### src/rtl/id_fetch_ctrl_if.sv
// ---------------------------------------------------------------------------
// id_fetch_ctrl_if
// Bundle between the decode-side fetch controller and its neighbours: the
// fetch stage, the register file and the EX stage.
//
//   Fetch -> ID   : if_pc, if_instr
//   ID -> Fetch   : stall_if, branch_taken, branch_target
//   ID <-> RegFile: rs1_addr, rs2_addr (out), rs1_data, rs2_data (in)
//   EX -> ID      : ex_mem_read, ex_reg_write, ex_rd, ex_stall
//   ID -> EX      : id_pc, id_instr, id_issue
//   Perf          : perf_branch_cnt, perf_stall_cnt
//
// Modports: slave  = the id_fetch_ctrl block itself
//           master = the surrounding pipeline (or a testbench)
// ---------------------------------------------------------------------------
interface id_fetch_ctrl_if #(
    parameter int DATA_W = 16,
    parameter int PERF_W = 16
);
    logic [DATA_W-1:0] if_pc;
    logic [DATA_W-1:0] if_instr;
    logic              stall_if;
    logic              branch_taken;
    logic [DATA_W-1:0] branch_target;
    logic [3:0]        rs1_addr;
    logic [3:0]        rs2_addr;
    logic [DATA_W-1:0] rs1_data;
    logic [DATA_W-1:0] rs2_data;
    logic              ex_mem_read;
    logic              ex_reg_write;
    logic [3:0]        ex_rd;
    logic              ex_stall;
    logic [DATA_W-1:0] id_pc;
    logic [DATA_W-1:0] id_instr;
    logic              id_issue;
    logic [PERF_W-1:0] perf_branch_cnt;
    logic [PERF_W-1:0] perf_stall_cnt;

    modport slave (
        input  if_pc, if_instr, rs1_data, rs2_data,
               ex_mem_read, ex_reg_write, ex_rd, ex_stall,
        output stall_if, branch_taken, branch_target, rs1_addr, rs2_addr,
               id_pc, id_instr, id_issue, perf_branch_cnt, perf_stall_cnt
    );

    modport master (
        output if_pc, if_instr, rs1_data, rs2_data,
               ex_mem_read, ex_reg_write, ex_rd, ex_stall,
        input  stall_if, branch_taken, branch_target, rs1_addr, rs2_addr,
               id_pc, id_instr, id_issue, perf_branch_cnt, perf_stall_cnt
    );
endinterface

### src/rtl/id_fetch_ctrl.sv
// ---------------------------------------------------------------------------
// id_fetch_ctrl
// Decode-side counterpart of the fetch stage. Holds the IF/ID pipeline
// register, resolves branches/jumps in ID, detects operand hazards against
// the instruction in EX, and tells fetch to hold or redirect.
//
// Ports:
//   clk  - system clock, all state changes on posedge
//   rst  - asynchronous reset, active-low
//   bus  - id_fetch_ctrl_if.slave (fetch, regfile, EX and perf signals)
//
// Instruction format: op = [15:12]. Ops 9/C/D/F carry rs1=[11:8], rs2=[7:4];
// all others rs1=[7:4], rs2=[3:0]. C=BEQ, D=BNE, E=JMP, F=JR.
//
// stall_if, branch_taken and branch_target are combinational on purpose:
// fetch needs them in the same cycle the ID instruction is evaluated.
// ---------------------------------------------------------------------------
module id_fetch_ctrl #(
    parameter int DATA_W = 16,
    parameter int PERF_W = 16
) (
    input  logic            clk,
    input  logic            rst,
    id_fetch_ctrl_if.slave  bus
);

    localparam logic [3:0]        OP_BEQ   = 4'hC;
    localparam logic [3:0]        OP_BNE   = 4'hD;
    localparam logic [3:0]        OP_JMP   = 4'hE;
    localparam logic [3:0]        OP_JR    = 4'hF;
    localparam logic [3:0]        REG_ZERO = 4'h0;
    localparam logic [DATA_W-1:0] NOP      = {DATA_W{1'b0}};
    localparam logic [PERF_W-1:0] PERF_MAX = {PERF_W{1'b1}};
    localparam logic [PERF_W-1:0] PERF_ONE = {{(PERF_W-1){1'b0}}, 1'b1};

    // IF/ID pipeline state and performance counters
    logic              id_valid_r;
    logic [DATA_W-1:0] id_pc_r;
    logic [DATA_W-1:0] id_instr_r;
    logic [PERF_W-1:0] perf_branch_cnt_r;
    logic [PERF_W-1:0] perf_stall_cnt_r;

    // Decode results
    logic [3:0]        op_s;
    logic              wide_fmt_s;
    logic              uses_rs1_s;
    logic              uses_rs2_s;
    logic              resolves_in_id_s;
    logic [3:0]        rs1_s;
    logic [3:0]        rs2_s;

    // Hazard / issue control
    logic              match1_s;
    logic              match2_s;
    logic              dep_s;
    logic              hazard_s;
    logic              stall_s;
    logic              go_s;

    // Redirect
    logic [DATA_W-1:0] off_br_s;
    logic [DATA_W-1:0] off_jmp_s;
    logic              cond_s;
    logic [DATA_W-1:0] target_raw_s;
    logic              taken_s;
    logic [DATA_W-1:0] target_s;

    // Field decode of the instruction held in ID
    always_comb begin
        op_s             = id_instr_r[15:12];
        wide_fmt_s       = 1'b0;
        uses_rs2_s       = 1'b0;
        resolves_in_id_s = 1'b0;
        case (op_s)
            4'h0, 4'h1, 4'h2, 4'h3,
            4'h4, 4'h5, 4'h6, 4'h7: begin
                uses_rs2_s = 1'b1;
            end
            4'h9: begin
                wide_fmt_s = 1'b1;
                uses_rs2_s = 1'b1;
            end
            OP_BEQ, OP_BNE: begin
                wide_fmt_s       = 1'b1;
                uses_rs2_s       = 1'b1;
                resolves_in_id_s = 1'b1;
            end
            OP_JR: begin
                wide_fmt_s       = 1'b1;
                resolves_in_id_s = 1'b1;
            end
            default: begin
                wide_fmt_s       = 1'b0;
                uses_rs2_s       = 1'b0;
                resolves_in_id_s = 1'b0;
            end
        endcase
        uses_rs1_s = (op_s != OP_JMP);
        if (wide_fmt_s) begin
            rs1_s = id_instr_r[11:8];
            rs2_s = id_instr_r[7:4];
        end else begin
            rs1_s = id_instr_r[7:4];
            rs2_s = id_instr_r[3:0];
        end
    end

    // Hazard detection against EX and the issue/stall decision
    always_comb begin
        match1_s = uses_rs1_s & (bus.ex_rd == rs1_s);
        match2_s = uses_rs2_s & (bus.ex_rd == rs2_s);
        // r0 is hard-wired, so a write to it can never feed an operand
        dep_s    = (bus.ex_rd != REG_ZERO) & (match1_s | match2_s);
        // Loads always need a bubble; ALU results only matter to ops that
        // compare or jump in ID, because the EX->ID path has no bypass.
        hazard_s = id_valid_r & dep_s &
                   (bus.ex_mem_read | (bus.ex_reg_write & resolves_in_id_s));
        stall_s  = id_valid_r & (hazard_s | bus.ex_stall);
        go_s     = id_valid_r & ~hazard_s & ~bus.ex_stall;
    end

    // Branch/jump resolution; only an issuing instruction may redirect
    always_comb begin
        off_br_s     = {{(DATA_W-4){id_instr_r[3]}}, id_instr_r[3:0]};
        off_jmp_s    = {{(DATA_W-12){id_instr_r[11]}}, id_instr_r[11:0]};
        cond_s       = 1'b0;
        target_raw_s = NOP;
        case (op_s)
            OP_BEQ: begin
                cond_s       = (bus.rs1_data == bus.rs2_data);
                target_raw_s = id_pc_r + off_br_s;
            end
            OP_BNE: begin
                cond_s       = (bus.rs1_data != bus.rs2_data);
                target_raw_s = id_pc_r + off_br_s;
            end
            OP_JMP: begin
                cond_s       = 1'b1;
                target_raw_s = id_pc_r + off_jmp_s;
            end
            OP_JR: begin
                cond_s       = 1'b1;
                target_raw_s = bus.rs1_data;
            end
            default: begin
                cond_s       = 1'b0;
                target_raw_s = NOP;
            end
        endcase
        if (go_s) begin
            taken_s = cond_s;
        end else begin
            taken_s = 1'b0;
        end
        if (taken_s) begin
            target_s = target_raw_s;
        end else begin
            target_s = NOP;
        end
    end

    // IF/ID pipeline register: hold on stall, squash on redirect, else load
    always_ff @(posedge clk or negedge rst) begin
        if (!rst) begin
            id_valid_r <= 1'b0;
            id_pc_r    <= NOP;
            id_instr_r <= NOP;
        end else if (stall_s) begin
            id_valid_r <= id_valid_r;
            id_pc_r    <= id_pc_r;
            id_instr_r <= id_instr_r;
        end else if (taken_s) begin
            // if_instr is the wrong-path fall-through: drop it
            id_valid_r <= 1'b0;
            id_pc_r    <= id_pc_r;
            id_instr_r <= NOP;
        end else begin
            id_valid_r <= 1'b1;
            id_pc_r    <= bus.if_pc;
            id_instr_r <= bus.if_instr;
        end
    end

    // Saturating performance counters for redirects and stall cycles
    always_ff @(posedge clk or negedge rst) begin
        if (!rst) begin
            perf_branch_cnt_r <= {PERF_W{1'b0}};
            perf_stall_cnt_r  <= {PERF_W{1'b0}};
        end else begin
            if (taken_s && (perf_branch_cnt_r != PERF_MAX)) begin
                perf_branch_cnt_r <= perf_branch_cnt_r + PERF_ONE;
            end
            if (stall_s && (perf_stall_cnt_r != PERF_MAX)) begin
                perf_stall_cnt_r <= perf_stall_cnt_r + PERF_ONE;
            end
        end
    end

    assign bus.stall_if        = stall_s;
    assign bus.branch_taken    = taken_s;
    assign bus.branch_target   = target_s;
    assign bus.rs1_addr        = rs1_s;
    assign bus.rs2_addr        = rs2_s;
    assign bus.id_pc           = id_pc_r;
    assign bus.id_instr        = id_instr_r;
    assign bus.id_issue        = go_s;
    assign bus.perf_branch_cnt = perf_branch_cnt_r;
    assign bus.perf_stall_cnt  = perf_stall_cnt_r;

endmodule

### src/flat_wrapper.sv
// flat-port wrapper written by rule: the top's interface ports become plain ports
module id_fetch_ctrl_flat 
#(
    parameter int DATA_W = 16,
    parameter int PERF_W = 16
)
  (clk, rst, bus_if_pc, bus_if_instr, bus_rs1_data, bus_rs2_data, bus_ex_mem_read, bus_ex_reg_write, bus_ex_rd, bus_ex_stall, bus_stall_if, bus_branch_taken, bus_branch_target, bus_rs1_addr, bus_rs2_addr, bus_id_pc, bus_id_instr, bus_id_issue, bus_perf_branch_cnt, bus_perf_stall_cnt);
  id_fetch_ctrl_if #(.DATA_W(DATA_W), .PERF_W(PERF_W)) bus_i ();
  input  logic clk;
  input  logic rst;
  input wire logic [$bits(bus_i.if_pc)-1:0] bus_if_pc;
  input wire logic [$bits(bus_i.if_instr)-1:0] bus_if_instr;
  input wire logic [$bits(bus_i.rs1_data)-1:0] bus_rs1_data;
  input wire logic [$bits(bus_i.rs2_data)-1:0] bus_rs2_data;
  input wire logic [$bits(bus_i.ex_mem_read)-1:0] bus_ex_mem_read;
  input wire logic [$bits(bus_i.ex_reg_write)-1:0] bus_ex_reg_write;
  input wire logic [$bits(bus_i.ex_rd)-1:0] bus_ex_rd;
  input wire logic [$bits(bus_i.ex_stall)-1:0] bus_ex_stall;
  output wire logic [$bits(bus_i.stall_if)-1:0] bus_stall_if;
  output wire logic [$bits(bus_i.branch_taken)-1:0] bus_branch_taken;
  output wire logic [$bits(bus_i.branch_target)-1:0] bus_branch_target;
  output wire logic [$bits(bus_i.rs1_addr)-1:0] bus_rs1_addr;
  output wire logic [$bits(bus_i.rs2_addr)-1:0] bus_rs2_addr;
  output wire logic [$bits(bus_i.id_pc)-1:0] bus_id_pc;
  output wire logic [$bits(bus_i.id_instr)-1:0] bus_id_instr;
  output wire logic [$bits(bus_i.id_issue)-1:0] bus_id_issue;
  output wire logic [$bits(bus_i.perf_branch_cnt)-1:0] bus_perf_branch_cnt;
  output wire logic [$bits(bus_i.perf_stall_cnt)-1:0] bus_perf_stall_cnt;
  assign bus_i.if_pc = bus_if_pc;
  assign bus_i.if_instr = bus_if_instr;
  assign bus_i.rs1_data = bus_rs1_data;
  assign bus_i.rs2_data = bus_rs2_data;
  assign bus_i.ex_mem_read = bus_ex_mem_read;
  assign bus_i.ex_reg_write = bus_ex_reg_write;
  assign bus_i.ex_rd = bus_ex_rd;
  assign bus_i.ex_stall = bus_ex_stall;
  assign bus_stall_if = bus_i.stall_if;
  assign bus_branch_taken = bus_i.branch_taken;
  assign bus_branch_target = bus_i.branch_target;
  assign bus_rs1_addr = bus_i.rs1_addr;
  assign bus_rs2_addr = bus_i.rs2_addr;
  assign bus_id_pc = bus_i.id_pc;
  assign bus_id_instr = bus_i.id_instr;
  assign bus_id_issue = bus_i.id_issue;
  assign bus_perf_branch_cnt = bus_i.perf_branch_cnt;
  assign bus_perf_stall_cnt = bus_i.perf_stall_cnt;
  id_fetch_ctrl #(.DATA_W(DATA_W), .PERF_W(PERF_W)) u_core (.clk(clk), .rst(rst), .bus(bus_i));
endmodule
### config.mk
export PLATFORM = asap7
export DESIGN_NAME = id_fetch_ctrl_flat
export DESIGN_NICKNAME = d
export VERILOG_FILES = /design/src/rtl/id_fetch_ctrl_if.sv /design/src/rtl/id_fetch_ctrl.sv /design/src/flat_wrapper.sv
export SDC_FILE = /design/constraint.sdc
export NUM_CORES = 1
export LEC_CHECK = 0
export BUFFER_PORTS_ARGS = -buffer_cell BUFx4_ASAP7_75t_R
export CAP_MARGIN = 20
export CORE_MARGIN = 2
export CORE_UTILIZATION = 30
export CORNER = BC
export CTS_BUF_LIST = BUFx2_ASAP7_75t_R
export DETAILED_ROUTE_END_ITERATION = 8
export PLACE_DENSITY = 0.61
export SLEW_MARGIN = 20
export SYNTH_ARGS = -nofsm -noshare
export SYNTH_HDL_FRONTEND = slang
export SYNTH_SLANG_ARGS = --single-unit
### constraint.sdc
# times in ps, capacitances in fF
create_clock -name clk -period 690 [get_ports clk]
set_input_delay 0 -clock clk [delete_from_list [all_inputs] [get_ports clk]]
set_output_delay 0 -clock clk [all_outputs]
set_load 1 [all_outputs]
==> reports/metrics.cfg <==
[clock_tree]
clk_path_buf_depth=2
insertion_delay_ps=48
cts-buffers-inserted=9
clk_pin_slew_ps=26
cts_resized=0
h-tree-depth=3
cts_tree=built
cts_setup_buffers=0
ctsHoldBuffers=89
cts-root-buf=BUFx2
cts_sinks=65

[detailed_routing]
drt_iter0_drc=189
dr_total_vias=6450
wl_m3_um=977
wl_mm=2.204
drc_errors=0
viasPerCell=6.568
wl_m4_um=276
wl_m2_um=833
first_pass_iters=4
routedWlPerCell_um=2.244
postRouteAntennaNets=0

[timing]
fin_crit_sh_pct=76.86
setup_viol_count_final=0
post-route-min-period_ps=530.4
hold_viol=0
skew_ps=4.283
rsz0062_at_grt=false
fin_ws_ps=159.6
relSlewSlack_pct=27.58
final_max_slew_viol_count=0
max_freq_ghz=1.886
finalSetupTns_ps=0
tightestPinTransition_ps=231.7

[global_route]
grt_pass1_wl_mm=3.280
gr-usage-all-layers_pct=6.672
overflow=0
first_global_vias=5866
grt_max_degree=66

[yosys]
yosys_most_used_dff=DFFASRHQNx1
syn_area_um2=74.85
yosysUniqueCellTypes=43
avgSynthCellArea_um2=0.1346
ys_async_sr_fraction_pct=100.0
synth_seq_area_share_pct=32.92
yosysWarnings=1
syn-instance-count=556
ys_ff_latch=65

[cells_and_area]
n_antenna_cell=0
final_common_cell=BUFx4
final_nets=937
final_cell_mix=BUFx4, BUFx2, INVx1
drive_above_1_share_pct=54.26
synthToLayoutAreaGrowth_pct=38.08

[critical_path]
path_cells=NOR2x1 > OA211x2 > OA211x2 > AND2x2 > AND5x2 > OR3x1 > INVx1 > NOR2x2 > AO32x1 > BUFx2
endpoint_kind=flop
cp-start-kind=flop
cp_slowest_stage_delay_ps=85
worstPathRequired_ps=735
critPathMaxFanout=32
crit_top_cell=OA211x2
slowest_stage=DFFASRHQNx1
crit_type=reg -> reg
crit_arrival_ps=575

[placement]
pre_cts_ws_ps=179.1
hpwl_mm=1.761
gp_congestion=0.5567
port_buffers=163

[power]
power.total_w=0.001082
p_leak_nw=60.57
p_per_area_nw_per_um2=10470
peakVddDrop_uv=2431

[floorplan]
num_rows=57
ios=164
die_h_um=19.80
die_x_um=19.80
core_um2=241.8
dieArea_um2=391.8
initial_core_util_pct=30.95

[run_status]
status=finished clean

[flow_run]
drv_cap=0

[min_path]
hp-class=in -> reg

[path summary, 6_finish.rpt]
path	startpoint	endpoint	slack (ps)	cells after the start
worst max-delay path	u_core.bus.id_instr[15]	u_core.bus.id_instr[8]	160	10
worst min-delay path	bus_if_pc[12]	u_core.bus.id_pc[12]	3	5
worst max register to register	u_core.bus.id_instr[15]	u_core.bus.id_instr[8]	160	10
worst min register to register	u_core.bus.perf_branch_cnt[9]	u_core.bus.perf_branch_cnt[9]	46	2
max in group asynchronous	rst	u_core.bus.id_pc[2]	620	3
min in group asynchronous	rst	u_core.bus.perf_stall_cnt[0]	21	3
[logic make-up (layout without fill, tap and decap cells)]
kind of cell	after synthesis	count (layout)	synth area share, %
compound gates	136	136	21.41
flops	65	65	32.92
simple gates	170	170	21.17
fa+ha+maj	10	10	1.850
buf+inv	106	354	7.947
xor+xnor	68	68	14.65
other cells	1	65	0.05843
[per-layer routing]
metal	GRT usage, %	share of wire [%]	up-vias
M1	-	-	2440
M2	14.37	38	3533
M3	12.40	44	374
M4	3.864	13	101
M5	2.087	5.0	2
M6	0.1869	0.27	0
M7	0	0	-
[synth_stat cells, drive strengths merged, types with 9 or more instances]
library cell	instances	area, µm²
AO22	13	1.706
OR3	26	2.274
OR2	22	1.925
XOR2	21	3.368
INV	76	3.368
NAND2	14	1.225
BUF	30	2.581
AOI21	9	1.050
OAI21	10	1.166
DFFASRHQN	65	24.64
MAJ	9	1.181
AND3	17	1.487
NOR2	18	1.633
XNOR2	47	7.596
AND2	43	3.762
OA21	34	3.470
OR4	14	1.429
AO21	28	2.479
AO32	17	1.983
[per-stage QoR]
step	area [µm²]	util, %	hold WS [ps]	instances
6_report	103.4	42.74	3.471	982
5_1_grt	103.4	42.74	0.02316	982
4_1_cts	102.6	42.44	0.5395	972
3_5_place_dp	95.03	39.30	19.84	867
3_3_place_gp	95.03	39.30	19.72	867
2_1_floorplan	77.65	-	-16.90	620
[power breakdown]
part / internal [W] / switching (W) / total [W]
Clock: 0.0000216 / 0.0000544 / 0.0000760
Combinational: 0.000434 / 0.000300 / 0.000733
Sequential: 0.000201 / 0.0000719 / 0.000273
Total: 0.000656 / 0.000426 / 0.00108
[flip-flops by register name, indices dropped and copies added, names as in the netlist]
signal	cells
u_core.bus.id_instr	16
u_core.bus.id_pc	16
u_core.bus.perf_branch_cnt	16
u_core.bus.perf_stall_cnt	16
u_core.id_valid_r	1
[area by class of cell]
type | instances | area (µm²)
Clock inverter | 7 | 0.4520
Inverter | 76 | 3.368
Clock buffer | 9 | 0.6561
Tap cell | 114 | 3.324
Sequential cell | 65 | 24.64
Timing Repair Buffer | 262 | 23.85
Multi-Input combinational cell | 384 | 44.22
Fill cell | 1252 | 138.5
Tie cell | 65 | 2.843
[worst max-delay path, delay by kind of cell, from the launching register on]
family                 cells  cell delay (ps)
AO/OA/AOI/OAI              3              116
AND/OR/NAND/NOR            5              221
buffers and inverters      2               89
flip-flops                 1               85
Power figures use the tool's default switching activity.
